===== config.mk =====
export PLATFORM = asap7
export DESIGN_NAME = mem_arb
export DESIGN_NICKNAME = d
export VERILOG_FILES = /design/src/rtl/mem_arb_pkg.sv /design/src/rtl/mem_arb_sel.sv /design/src/rtl/mem_arb.sv
export SDC_FILE = /design/constraint.sdc
export NUM_CORES = 1
export LEC_CHECK = 0
export BUFFER_PORTS_ARGS = -buffer_cell BUFx2_ASAP7_75t_R
export CORE_MARGIN = 0.5
export CORE_UTILIZATION = 40
export CORNER = BC
export DETAILED_ROUTE_END_ITERATION = 8
export GPL_TIMING_DRIVEN = 0
export PLACE_DENSITY_LB_ADDON = 0.3
export SYNTH_ARGS = -nofsm -noshare
export SYNTH_HDL_FRONTEND = slang
export SYNTH_HIERARCHICAL = 1
export SYNTH_MINIMUM_KEEP_SIZE = 0
export SYNTH_SLANG_ARGS = --single-unit

===== constraint.sdc =====
# times in ps, capacitances in fF
create_clock -name clock -period 320 [get_ports clock]
set_input_delay 48 -clock clock [delete_from_list [all_inputs] [get_ports clock]]
set_output_delay 48 -clock clock [all_outputs]
set_load 5 [all_outputs]

===== src/rtl/mem_arb_pkg.sv =====
// Shared definitions for the two-requester memory arbiter: FSM states,
// requester ids and the fixed fetch access size.
package mem_arb_pkg;

    typedef enum logic [1:0] {
        ARB_IDLE     = 2'd0,
        ARB_BUSY_IFU = 2'd1,
        ARB_BUSY_LSU = 2'd2
    } arb_state_t;

    localparam logic       REQ_IFU   = 1'b0;
    localparam logic       REQ_LSU   = 1'b1;
    localparam logic [1:0] SIZE_WORD = 2'b10;

    // Busy state that corresponds to a granted requester id.
    function automatic arb_state_t busy_state(input logic id);
        return (id == REQ_LSU) ? ARB_BUSY_LSU : ARB_BUSY_IFU;
    endfunction

endpackage


===== src/rtl/mem_arb_sel.sv =====
// Combinational grant select. Fixed LSU priority by default; round-robin on
// ties when MEM_ARB_RR_EN is defined.
module mem_arb_sel
    import mem_arb_pkg::*;
(
`ifdef MEM_ARB_RR_EN
    input  logic last_grant,
`endif
    input  logic ifu_req,
    input  logic lsu_req,
    output logic grant_valid,
    output logic grant_id
);

    always_comb begin
        grant_valid = ifu_req | lsu_req;
        grant_id    = REQ_IFU;
        if (ifu_req && lsu_req) begin
`ifdef MEM_ARB_RR_EN
            // On a tie, the requester not served last time goes first.
            grant_id = (last_grant == REQ_IFU) ? REQ_LSU : REQ_IFU;
`else
            grant_id = REQ_LSU;
`endif
        end else if (lsu_req) begin
            grant_id = REQ_LSU;
        end
    end

endmodule


===== src/rtl/mem_arb.sv =====
// Shares one memory port between instruction fetch (read-only) and load/store.
// Optional round-robin tie-breaking is enabled by defining MEM_ARB_RR_EN.
module mem_arb
    import mem_arb_pkg::*;
#(
    parameter int ADDR_W = 32,
    parameter int DATA_W = 32
) (
    input  logic                clock,
    input  logic                reset,

    input  logic                ifu_reqValid,
    input  logic [ADDR_W-1:0]   ifu_addr,
    output logic                ifu_respValid,
    output logic [DATA_W-1:0]   ifu_rdata,

    input  logic                lsu_reqValid,
    input  logic [ADDR_W-1:0]   lsu_addr,
    input  logic [1:0]          lsu_size,
    input  logic                lsu_wen,
    input  logic [DATA_W-1:0]   lsu_wdata,
    input  logic [DATA_W/8-1:0] lsu_wmask,
    output logic                lsu_respValid,
    output logic [DATA_W-1:0]   lsu_rdata,

    output logic                mem_reqValid,
    output logic [ADDR_W-1:0]   mem_addr,
    output logic [1:0]          mem_size,
    output logic                mem_wen,
    output logic [DATA_W-1:0]   mem_wdata,
    output logic [DATA_W/8-1:0] mem_wmask,
    input  logic                mem_respValid,
    input  logic [DATA_W-1:0]   mem_rdata
);

    arb_state_t state_reg, state_next;
    logic       grant_valid;
    logic       grant_id;
    logic       capture;
    logic       resp_ifu;
    logic       resp_lsu;

`ifdef MEM_ARB_RR_EN
    logic       last_grant_reg;
`endif

    mem_arb_sel u_sel (
`ifdef MEM_ARB_RR_EN
        .last_grant  (last_grant_reg),
`endif
        .ifu_req     (ifu_reqValid),
        .lsu_req     (lsu_reqValid),
        .grant_valid (grant_valid),
        .grant_id    (grant_id)
    );

    always_comb begin
        state_next = state_reg;
        capture    = 1'b0;
        case (state_reg)
            ARB_IDLE: begin
                if (grant_valid) begin
                    capture    = 1'b1;
                    state_next = busy_state(grant_id);
                end
            end
            ARB_BUSY_IFU, ARB_BUSY_LSU: begin
                if (mem_respValid) begin
                    state_next = ARB_IDLE;
                end
            end
            default: state_next = ARB_IDLE;
        endcase
    end

    always_ff @(posedge clock or posedge reset) begin
        if (reset) begin
            state_reg <= ARB_IDLE;
        end else begin
            state_reg <= state_next;
        end
    end

    // Request fields are latched only at grant, so requester inputs are free
    // to change for the rest of the transaction.
    always_ff @(posedge clock or posedge reset) begin
        if (reset) begin
            mem_reqValid <= 1'b0;
            mem_addr     <= '0;
            mem_size     <= '0;
            mem_wen      <= 1'b0;
            mem_wdata    <= '0;
            mem_wmask    <= '0;
        end else if (capture) begin
            mem_reqValid <= 1'b1;
            if (grant_id == REQ_LSU) begin
                mem_addr  <= lsu_addr;
                mem_size  <= lsu_size;
                mem_wen   <= lsu_wen;
                mem_wdata <= lsu_wdata;
                mem_wmask <= lsu_wmask;
            end else begin
                mem_addr  <= ifu_addr;
                mem_size  <= SIZE_WORD;
                mem_wen   <= 1'b0;
                mem_wdata <= '0;
                mem_wmask <= '0;
            end
        end else if (state_reg != ARB_IDLE && mem_respValid) begin
            mem_reqValid <= 1'b0;
        end
    end

`ifdef MEM_ARB_RR_EN
    always_ff @(posedge clock or posedge reset) begin
        if (reset) begin
            last_grant_reg <= REQ_IFU;
        end else if (capture) begin
            last_grant_reg <= grant_id;
        end
    end
`endif

    // A response in IDLE (e.g. stale after reset) matches no owner and is dropped.
    assign resp_ifu = (state_reg == ARB_BUSY_IFU) && mem_respValid;
    assign resp_lsu = (state_reg == ARB_BUSY_LSU) && mem_respValid;

    assign ifu_respValid = resp_ifu;
    assign lsu_respValid = resp_lsu;
    assign ifu_rdata     = resp_ifu ? mem_rdata : '0;
    assign lsu_rdata     = resp_lsu ? mem_rdata : '0;

endmodule


Word level (Yosys, flattened, before mapping)
Index checks and enable logic that the tools add are counted.

cells by class
  bitwise operators = 1
  reductions and logical operators = 9
  equal/unequal tests = 4
  multiplexer cells = 17

operator list
  cell                                                              count
  32-bit two-way mux                                                4
  2-bit two-way mux                                                 4
  1-bit two-way mux                                                 7
  1-bit logical AND                                                 4
  4-bit two-way mux                                                 1
  2-bit != test (second input constant)                             2
  2-bit one-hot mux with 2 select lines                             1
  2-bit nonzero test                                                2
  2-bit by 1-bit == test with 1-bit output (second input constant)  1
  2-bit == test (second input constant)                             1
  2-bit zero test                                                   1
  2-bit AND reduction                                               1
  2-bit OR reduction                                                1
  1-bit bitwise OR                                                  1

storage, ports and cells
  output and inout bits = 138
  flip-flop bits (word level) = 74
  bits of input ports = 140
  logic and storage cells = 38

Longest topological paths before layout
Gate-level depths: netlist of the first run.

  depth after elaboration = 5
  depth in mapped cells = 6

Cells and area by module
The synthesis of the first run kept the hierarchy.

by module, submodules not included
  module       cells an instance  instances  area each (um^2)
  mem_arb      468                1          60.915
  mem_arb_sel  2                  1          0.248

Worst setup path after synthesis of the first run
OpenSTA, ideal clock, no wires.

  path kind = register -> output
  start = reg state_reg[1]
  end = out lsu_rdata[22]
  data arrival time = 144.6 ps
  data required time = 272.0 ps
  stages on the path, launching flop included = 6
  setup slack = 127.4 ps
  cells stage by stage = DFFASRHQNx1 > BUFx4f > INVx1 > AND3x1 > BUFx3 > AND2x2

between the ends
  word-level cells in the longest chain between the ends = 3

RTL lines
  what                      RTL line        RTL
  start: declaration        mem_arb.sv:36   arb_state_t state_reg, state_next;
  start signal: assignment  mem_arb.sv:80   state_reg <= state_next;
  2-bit == test             mem_arb.sv:126  assign resp_lsu = (state_reg == ARB_BUSY_LSU) && mem_respValid;
  1-bit logical AND         mem_arb.sv:126
  via lsu_respValid         mem_arb.sv:23   output logic lsu_respValid,
  32-bit two-way mux        mem_arb.sv:131  assign lsu_rdata = resp_lsu ? mem_rdata : '0;
  end: declaration          mem_arb.sv:24   output logic [DATA_W-1:0] lsu_rdata,

The timed path passes the listed nets, and every way through them passes these cells.

Final worst setup path of the first run
  start = reg state_reg[0]
  end = out ifu_rdata[18]

between the ends
  word-level cells in the longest chain between the ends = 3

RTL lines
  what                                      RTL line        RTL
  2-bit by 1-bit == test with 1-bit output  mem_arb.sv:125  assign resp_ifu = (state_reg == ARB_BUSY_IFU) && mem_respValid;
  1-bit logical AND                         mem_arb.sv:125
  32-bit two-way mux                        mem_arb.sv:130  assign ifu_rdata = resp_ifu ? mem_rdata : '0;
  end: declaration                          mem_arb.sv:15   output logic [DATA_W-1:0] ifu_rdata,

Every way passes these cells.

==> metrics.md, run 1 <==
| Metric | Value |
|---|---|
| Die Y | `about 13 µm` |
| VDD IR max | `approximately 0.0052 V` |
| Cell Pwr Density | `a little over 20000 mW/mm²` |
| Relative slew slack | `60.1%` |
| First-pass GRT wire length | `about 2400 µm` |
| Initial core utilization | `~40%` |
| Crit path DAT | `approximately 220 ps` |
| CTS tree | `built` |
| Clk pin slew, worst setup/hold paths | `approximately 23 ps` |
| Cells after synthesis | `between 400 and 500` |
| CP required | `around 270 ps` |
| GPL Wtd Cong | `0.562` |
| DP Wirelength | `~1200 µm` |
| Core box area | `around 150 µm²` |
| Synth area leaders | `DFFASRHQNx1 46%, AND2x2 9.2%, INVx1 7.7%, AO21x2 6.3%, AND3x1 6.2%` |
| Period utilization | `around 83%` |
| Die area | `about 180 µm²` |
| Routed wl M4 | `approximately 170 µm` |
| Worst-Margin Slew | `between 100 and 150 ps` |
| Syn avg cell area | `between 0.1 and 0.15 µm²` |
| Per-cell routed wire length | `between 1.5 and 2 µm` |
| Top_reg_cell synth | `DFFASRHQNx1` |
| PortBufs | `277` |
| Final Non-Filler Cells | `between 900 and 1k` |
| Gr ovfl total | `0` |
| Post-synth cell types | `20` |
| Ports | `between 200 and 300` |
| Commonest non-fill, non-tap cells in the layout | `291 x BUFx2, 107 x INVx1, 74 x DFFASRHQNx1, 74 x TIEHIx1, 64 x AND2x2` |
| Top-area cell type share of the netlist area | `45.9%` |
| DR DRC count | `0` |
| Share of the yosys chip area belonging to registers | `around 46%` |
| Part of the power in registers | `between 30% and 40%` |
| Worst path slowest cell | `DFFASRHQNx1` |
| Max cap viols | `0` |
| CP max FO | `10` |
| Pin count of the biggest net entering global routing | `40` |
| N_diodes | `0` |
| P&R area growth vs syn | `46.5%` |
| Slew Viols, Final | `0` |
| CTS buffer count | `9` |
| Synth warn | `33` |
| Die Wd | `approximately 13 µm` |
| Worst-Skew Late Latency | `approximately 47 ps` |
| Worst path cell trace | `BUFx4f > INVx1 > AND3x1 > BUFx2 > AND2x2 > BUFx2` |
| RSZ-0062 raised after global routing | `false` |
| Comb power frac | `between 50% and 60%` |
| Run status | `complete, no violations` |
| Critical path class | `register to output port` |
| CP most frequent cell | `BUFx2` |
| Cell row count | `45` |
| Final Hold Fails | `0` |
| Vias per cell | `between 5 and 6` |
| GR Util All Layers | `about a tenth` |
| Area leader, netlist | `DFFASRHQNx1` |
| Leakage power total | `47.2 nW` |
| Setup Fix Bufs, Post-CTS | `0` |
| Root Driver | `BUFx4` |
| FMAX | `around 3800 MHz` |
| Worst hold slack | `18.6 ps` |
| Min-delay worst type | `input port to register` |
| Startpoint types | `register` |
| Wire length on M2 | `approximately 520 µm` |
| Number of hold buffers added after CTS | `0` |
| Synth Register Bits | `74` |
| Vias in the first global route | `between 5k and 6k` |
| Crit. End Element | `output port` |
| Final Skew | `2.44 ps` |
| Total wire length | `1510 µm` |
| Synthesized area | `around 61 µm²` |
| Worst path max stage delay | `43 ps` |
| Biggest regs | `mem_addr x32, mem_wdata x32, mem_wmask x4` |
| Clk buf depth | `2` |
| M3 Wirelength | `712 µm` |
| Post_cts resized | `0` |
| Count of final setup violators | `0` |
| 1st-iter DRT viols | `approximately 110` |
| Final TNS setup | `0 ps` |
| Commonest non-fill, non-tap cell in the layout | `BUFx2` |
| Psw | `~0.82 mW` |
| Post-Place Cells | `approximately 910` |
| Switch share | `44.5%` |
| Clock tree sinks | `between 70 and 80` |
| Nets | `972` |
| Internal power | `just over 1 mW` |
| Share of layout cells above drive strength 1 | `between 50% and 60%` |
| Tmin final | `roughly 260 ps` |
| Drt first pass iters | `4` |
| Clk network pwr share | `approximately an eighth` |
| Asr flop ratio synth | `100%` |
| DR vias | `between 5k and 6k` |
| Final ANT Viol Nets | `0` |
| H-tree depth | `3` |
-- routing by layer --
layer  vias to the layer above  track usage [%]  share of wire [%]
M1                        2102                -                  -
M5                           0             5.01                7.1
M3                         420             20.5                 47
M2                        2691             21.2                 35
M6                           0                0                  0
M7                           -                0                  0
M4                         155             3.43                 11
-- per-stage QoR --
stage | power [mW] | util [%] | area, µm² | setup WS, ps
floorplan | 1.33 | - | 64.4 | 127
global placement | 1.61 | 58.3 | 87.2 | 94.9
detailed placement | 1.62 | 58.5 | 87.5 | 108
CTS | 1.85 | 59.9 | 89.6 | 53.1
global route | 1.90 | 59.9 | 89.6 | 46.0
finish | 1.84 | 59.9 | 89.6 | 55.5
-- power by group through the flow --
stage / Sequential (mW) / Clock [mW] / Combinational [mW]
after floorplan: 0.608 / 0 / 0.725
after global placement: 0.618 / 0 / 0.993
after detailed placement: 0.615 / 0 / 1.00
after CTS: 0.606 / 0.240 / 1.00
after global routing: 0.613 / 0.251 / 1.04
final: 0.605 / 0.236 / 1.00
-- cells in the mapped netlist (3+ instances only) --
cell type / count
AND2x2: 64
AND3x1: 43
AO21x2: 38
AOI21x1: 32
BUFx2: 14
BUFx3: 7
BUFx4f: 3
BUFx6f: 12
DFFASRHQNx1: 74
INVx1: 108
NAND2x1: 32
OA211x2: 32
OA21x2: 3
-- cells by family after synthesis --
family | count (synthesis) | share of synthesized area (%)
buf+inv | 144 | 13.8
other cells | 1 | 0.0715
simple gates | 144 | 20.9
flops | 74 | 45.9
compound gates | 107 | 19.4
-- layout make-up --
type | count | area [µm²]
repair buffers | 278 | 20.5
flip-flops and latches | 74 | 28.1
multi-input cells | 251 | 24.6
fillers | 811 | 60.0
clock buffers | 9 | 0.919
plain buffers | 36 | 3.73
inverters | 108 | 4.74
well taps | 90 | 2.62
tie cells | 74 | 3.24
clock inverters | 7 | 1.17
-- critical path, delay by kind of cell, from the launching register on --
family                 cells  cell delay [ps]
AND/OR/NAND/NOR            2               48
flip-flops                 1               43
buffers and inverters      4               75
-- final timing paths --
| kind | to | startpoint | depth (start not counted) | slack, ps |
|---|---|---|---|---|
| worst max-delay path | ifu_rdata[18] | state_reg[0] | 6 | 55 |
| worst min-delay path | mem_wdata[26] | lsu_wdata[26] | 3 | 19 |
| worst max register to register | mem_wmask[1] | state_reg[0] | 4 | 152 |
| worst min register to register | mem_addr[14] | mem_addr[14] | 1 | 39 |
| max in group asynchronous | mem_addr[18] | reset | 3 | 232 |
| min in group asynchronous | mem_wdata[11] | reset | 2 | 21 |
Note: power is estimated with default switching activity, not from simulation.
==> inputs of run 2 (changes only) <==
- clock period: 320 -> 260 ps (I/O delays scaled with it)
==> metrics.md, run 2 (synthesis results as in run 1) <==
| Metric | Value |
|---|---|
| Clock tree sinks | `74` |
| Worst path max stage delay | `43 ps` |
| Relative slew slack | `~60%` |
| CTS tree | `built` |
| GPL Wtd Cong | `between 0.5 and 0.6` |
| Worst-Skew Late Latency | `approximately 47 ps` |
| Part of the power in registers | `32.9%` |
| P&R area growth vs syn | `46.5%` |
| Startpoint types | `register` |
| Final TNS setup | `0 ps` |
| DR vias | `5367` |
| Initial core utilization | `between 40 and 50%` |
| Vias per cell | `slightly below 6` |
| Worst-Margin Slew | `128 ps` |
| Clk network pwr share | `about an eighth` |
| Ports | `~280` |
| HP Start | `lsu_wdata[26]` |
| Tmin final | `between 200 and 300 ps` |
| Worst r2r src | `state_reg[0]` |
| Post_cts resized | `0` |
| PortBufs | `~280` |
| Run status | `complete, no violations` |
| N_diodes | `0` |
| Clk buf depth | `2` |
| Biggest regs | `mem_addr x32, mem_wdata x32, mem_wmask x4` |
| Drt first pass iters | `4` |
| Number of hold buffers added after CTS | `0` |
| Critical path class | `register to output port` |
| Commonest non-fill, non-tap cells in the layout | `290 x BUFx2, 107 x INVx1, 74 x DFFASRHQNx1, 74 x TIEHIx1, 64 x AND2x2` |
| Max cap viols | `0` |
| First-pass GRT wire length | `~2400 µm` |
| Crit. End Element | `output port` |
| 1st-iter DRT viols | `108` |
| Commonest non-fill, non-tap cell in the layout | `BUFx2` |
| GR Util All Layers | `10.2%` |
| Final Skew | `2.56 ps` |
| Count of final setup violators | `0` |
| Die Wd | `approximately 13 µm` |
| Crit path DAT | `about 210 ps` |
| Switch share | `roughly 45%` |
| CP required | `around 220 ps` |
| Core box area | `approximately 150 µm²` |
| Worst path slowest cell | `DFFASRHQNx1` |
| CTS buffer count | `9` |
| Cell Pwr Density | `approximately 25000 mW/mm²` |
| Vias in the first global route | `about 5.4k` |
| DR DRC count | `0` |
| Root Driver | `BUFx4` |
| Leakage power total | `~47 nW` |
| Per-cell routed wire length | `roughly 1.6 µm` |
| Total wire length | `1510 µm` |
| Final ANT Viol Nets | `0` |
| Comb power frac | `approximately 54%` |
| VDD IR max | `between 0.006 and 0.007 V` |
| Hold Path Depth | `3` |
| Clk pin slew, worst setup/hold paths | `~23 ps` |
| Final Hold Fails | `0` |
| Period utilization | `approximately 97%` |
| Nets | `around 1000` |
| M3 Wirelength | `between 700 and 800 µm` |
| Highest metal used | `M5` |
| Internal power | `around 1.3 mW` |
| Hold EP | `mem_wdata[26]` |
| Wire length on M2 | `approximately 520 µm` |
| Gr ovfl total | `0` |
| R2R depth | `4` |
| Reg2Reg Capture Point | `mem_wdata[28]` |
| Die Y | `between 10 and 15 µm` |
| RSZ-0062 raised after global routing | `false` |
| Pin count of the biggest net entering global routing | `40` |
| Slew Viols, Final | `0` |
| Worst path cell trace | `BUFx4f > INVx1 > AND3x1 > BUFx3 > AND2x2 > BUFx2` |
| Psw | `around 1.0 mW` |
| Setup Fix Bufs, Post-CTS | `0` |
| Internal reg-to-reg setup slack | `about 93 ps` |
| Post-layout power | `about 2.3 mW` |
| Die area | `about 180 µm²` |
| H-tree depth | `3` |
| Cell row count | `45` |
| Routed wl M4 | `approximately 170 µm` |
| Share of layout cells above drive strength 1 | `56.2%` |
| DP Wirelength | `about 1200 µm` |
| FMAX | `3980 MHz` |
| Min-delay worst type | `input port to register` |
| FILL cells | `810` |
| CP max FO | `10` |
[run 2: cell count changes in the layout (fill, tap and decap cells not counted)]
cell / before / now
AND3x1: 43 / 42
AND3x2: 0 / 1
BUFx2: 291 / 290
BUFx3: 7 / 8
[run 2: layer usage]
layer,global-route usage [%],vias up
M1,-,2102
M2,21.2,2699
M3,20.5,412
M4,3.43,154
M5,5.01,0
M6,0,0
M7,0,-
[run 2: worst max-delay path by stage]
stage	from	endpoint	depth (start not counted)	slack (ps)
global route	state_reg[1]	lsu_rdata[12]	6	0.03
detailed placement	state_reg[0]	ifu_rdata[18]	6	57
CTS	state_reg[0]	ifu_rdata[18]	6	2
global placement	reset	mem_addr[19]	2	44
finish	state_reg[1]	lsu_rdata[23]	6	9
floorplan	state_reg[1]	lsu_rdata[22]	5	76
[run 2: final cells by class]
cell class                 instances  area [µm²]  area share [%]
buffer                            36        3.75            4.18
clock inverter                     7        1.17            1.30
sequential                        74        28.1            31.3
multi-input combinational        251        24.6            27.5
inverter                         108        4.74            5.29
tie                               74        3.24            3.61
clock buffer                       9       0.919            1.02
tap                               90        2.62            2.93
timing repair buffer             278        20.5            22.9
[run 2: metrics by stage]
stage	instances	area (µm²)	hold WS, ps	util (%)	setup WS (ps)
6_report	927	89.6	9.78	59.9	8.85
5_1_grt	927	89.6	6.21	59.9	0.0302
4_1_cts	927	89.6	8.93	59.9	2.07
3_5_place_dp	911	87.5	39.3	58.5	56.8
3_3_place_gp	910	87.2	39.3	58.3	43.9
2_1_floorplan	543	64.4	38.0	-	76.4
[run 2: power groups by stage]
stage / logic [mW] / registers [mW] / clock network [mW]
finish: 1.23 / 0.745 / 0.290
CTS: 1.24 / 0.746 / 0.295
detailed placement: 1.23 / 0.757 / 0
floorplan: 0.892 / 0.748 / 0
global route: 1.28 / 0.754 / 0.308
global placement: 1.22 / 0.760 / 0
[run 2: worst max-delay path: cells and delay by family, from the launching register on]
family / cells / cell delay [ps]
AND/OR/NAND/NOR: 2 / 47
buffers and inverters: 4 / 72
flip-flops: 1 / 43
==> inputs of run 3 (changes only) <==
- CELL_PAD_IN_SITES_DETAIL_PLACEMENT: unset -> 0
- CELL_PAD_IN_SITES_GLOBAL_PLACEMENT: unset -> 1
- CORE_UTILIZATION: 40 -> 34
==> metrics.md, run 3 (synthesis results as in run 1) <==
| Metric | Value |
|---|---|
| Pin count of the biggest net entering global routing | `39` |
| CTS buffer count | `9` |
| Per-cell routed wire length | `1.68 µm` |
| Comb power frac | `between 50% and 60%` |
| Final Hold Fails | `0` |
| Worst path max stage delay | `between 40 and 50 ps` |
| GPL Wtd Cong | `just under 0.6` |
| Total wire length | `1570 µm` |
| RSZ-0062 raised after global routing | `false` |
| PortBufs | `between 200 and 300` |
| Commonest non-fill, non-tap cells in the layout | `291 x BUFx2, 107 x INVx1, 74 x DFFASRHQNx1, 74 x TIEHIx1, 64 x AND2x2` |
| Leakage power total | `roughly 47 nW` |
| Drt first pass iters | `4` |
| Crit. End Element | `output port` |
| Psw | `0.987 mW` |
| Share of layout cells above drive strength 1 | `between 50% and 60%` |
| H-tree depth | `3` |
| R2R depth | `4` |
| Startpoint types | `register` |
| Ports | `278` |
| Setup Fix Bufs, Post-CTS | `0` |
| Relative slew slack | `58.7%` |
| DR DRC count | `0` |
| P&R area growth vs syn | `46.7%` |
| Post-layout power | `2.28 mW` |
| Design area | `89.8 µm²` |
| DR vias | `5386` |
| Worst path cell trace | `BUFx4f > INVx1 > AND3x1 > BUFx2 > AND2x2 > BUFx2` |
| FMAX | `roughly 4000 MHz` |
| GR Util All Layers | `~9.2%` |
| Vias in the first global route | `approximately 5.5k` |
| Crit path DAT | `~210 ps` |
| Final TNS setup | `0 ps` |
| Cell Pwr Density | `roughly 25000 mW/mm²` |
| Final Skew | `1.56 ps` |
| HP Start | `lsu_wdata[20]` |
| Largest delay contributor family on the critical path | `buffers and inverters` |
| CP bufs+invs | `4` |
| Nets | `972` |
| Reg2Reg Capture Point | `mem_wdata[0]` |
| Post_cts resized | `0` |
| Cell row count | `49` |
| Initial core utilization | `34.7%` |
| Internal reg-to-reg setup slack | `roughly 90 ps` |
| CP max FO | `10` |
| Switch share | `between 40% and 50%` |
| Vias per cell | `~5.8` |
| 1st-iter DRT viols | `81` |
| Min-delay worst type | `input port to register` |
| Commonest non-fill, non-tap cell in the layout | `BUFx2` |
| Placed inst area | `87.7 µm²` |
| Gr ovfl total | `0` |
| Clk buf depth | `2` |
| Hold EP | `mem_wdata[20]` |
| Number of hold buffers added after CTS | `0` |
| CP most frequent cell | `BUFx2` |
| Clk pin slew, worst setup/hold paths | `between 15 and 20 ps` |
| CP required | `between 200 and 250 ps` |
| N_diodes | `0` |
| Slew Viols, Final | `0` |
| Die Wd | `about 14 µm` |
| Period utilization | `between 90% and 100%` |
| DP Wirelength | `1280 µm` |
| Worst-Margin Slew | `between 100 and 150 ps` |
| Worst path slowest cell | `DFFASRHQNx1` |
| Tmin final | `between 200 and 300 ps` |
| Clk network pwr share | `a little over an eighth` |
| Part of the power in registers | `about a third` |
| CTS tree | `built` |
| Worst-Skew Late Latency | `about 46 ps` |
| Critical path class | `register to output port` |
| FILL cells | `about 1k` |
| Max cap viols | `0` |
| Die Y | `between 10 and 15 µm` |
| Biggest regs | `mem_addr x32, mem_wdata x32, mem_wmask x4` |
| First-pass GRT wire length | `around 2500 µm` |
| VDD IR max | `0.00535 V` |
| Count of final setup violators | `0` |
| Root Driver | `BUFx4` |
| Hold Path Depth | `3` |
| Core box area | `between 150 and 200 µm²` |
| Clock tree sinks | `between 70 and 80` |
| Final ANT Viol Nets | `0` |
| Internal power | `between 1 and 1.5 mW` |
| Worst r2r src | `state_reg[0]` |
| Die area | `approximately 210 µm²` |
| Run status | `complete, no violations` |
[run 3: changes by cell type in the layout (fill, tap and decap cells not counted), sizes merged]
cell / before / now
BUF: 323 / 326
INV: 113 / 111
CKINVDC: 2 / 1
[run 3: power groups by stage]
stage	clock network [mW]	logic (mW)	registers [mW]
2_1_floorplan	0	0.892	0.748
3_3_place_gp	0	1.23	0.759
3_5_place_dp	0	1.24	0.758
4_1_cts	0.309	1.24	0.748
5_1_grt	0.322	1.28	0.756
6_report	0.303	1.23	0.746
[run 3: final cells by class]
cell class	count	area (µm²)	share of cell area [%]
Timing Repair Buffer	278	20.5	22.9
Clock inverter	4	0.598	0.666
Tie cell	74	3.24	3.61
Clock buffer	12	1.40	1.56
Multi-Input combinational cell	251	24.6	27.4
Sequential cell	74	28.1	31.3
Tap cell	98	2.86	3.18
Inverter	108	4.74	5.28
Buffer	36	3.75	4.17
[run 3: stage by stage]
stage	hold WS (ps)	cells	util [%]	setup slack, ps
after detailed placement	39.4	919	49.7	57.8
after floorplan	38.0	543	-	76.4
final	11.3	935	50.9	7.94
after global placement	39.2	918	49.5	38.0
after CTS	9.76	935	50.9	4.81
after global routing	7.64	935	50.9	0.174
[run 3: worst max path at each step]
stage / startpoint / end / depth (start not counted)
after floorplan: state_reg[1] / lsu_rdata[22] / 5
after global placement: reset / mem_wdata[17] / 2
after detailed placement: state_reg[0] / ifu_rdata[21] / 6
after CTS: state_reg[0] / ifu_rdata[21] / 6
after global routing: state_reg[0] / ifu_rdata[10] / 6
final: state_reg[0] / ifu_rdata[10] / 6
[run 3: metal layers]
layer,share of wire (%),vias to the layer above,wire [µm],track usage (%)
M1,-,2102,-,-
M2,37,2716,578,20.2
M3,45,412,713,17.3
M4,11,156,173,3.89
M5,6.7,0,106,4.32
M6,0,0,0,0
M7,0,-,0,0
[run 3: worst min-delay path, stage by stage]
cell and delay (ps):
BUFx2 10, AND3x1 10, AO21x2 13
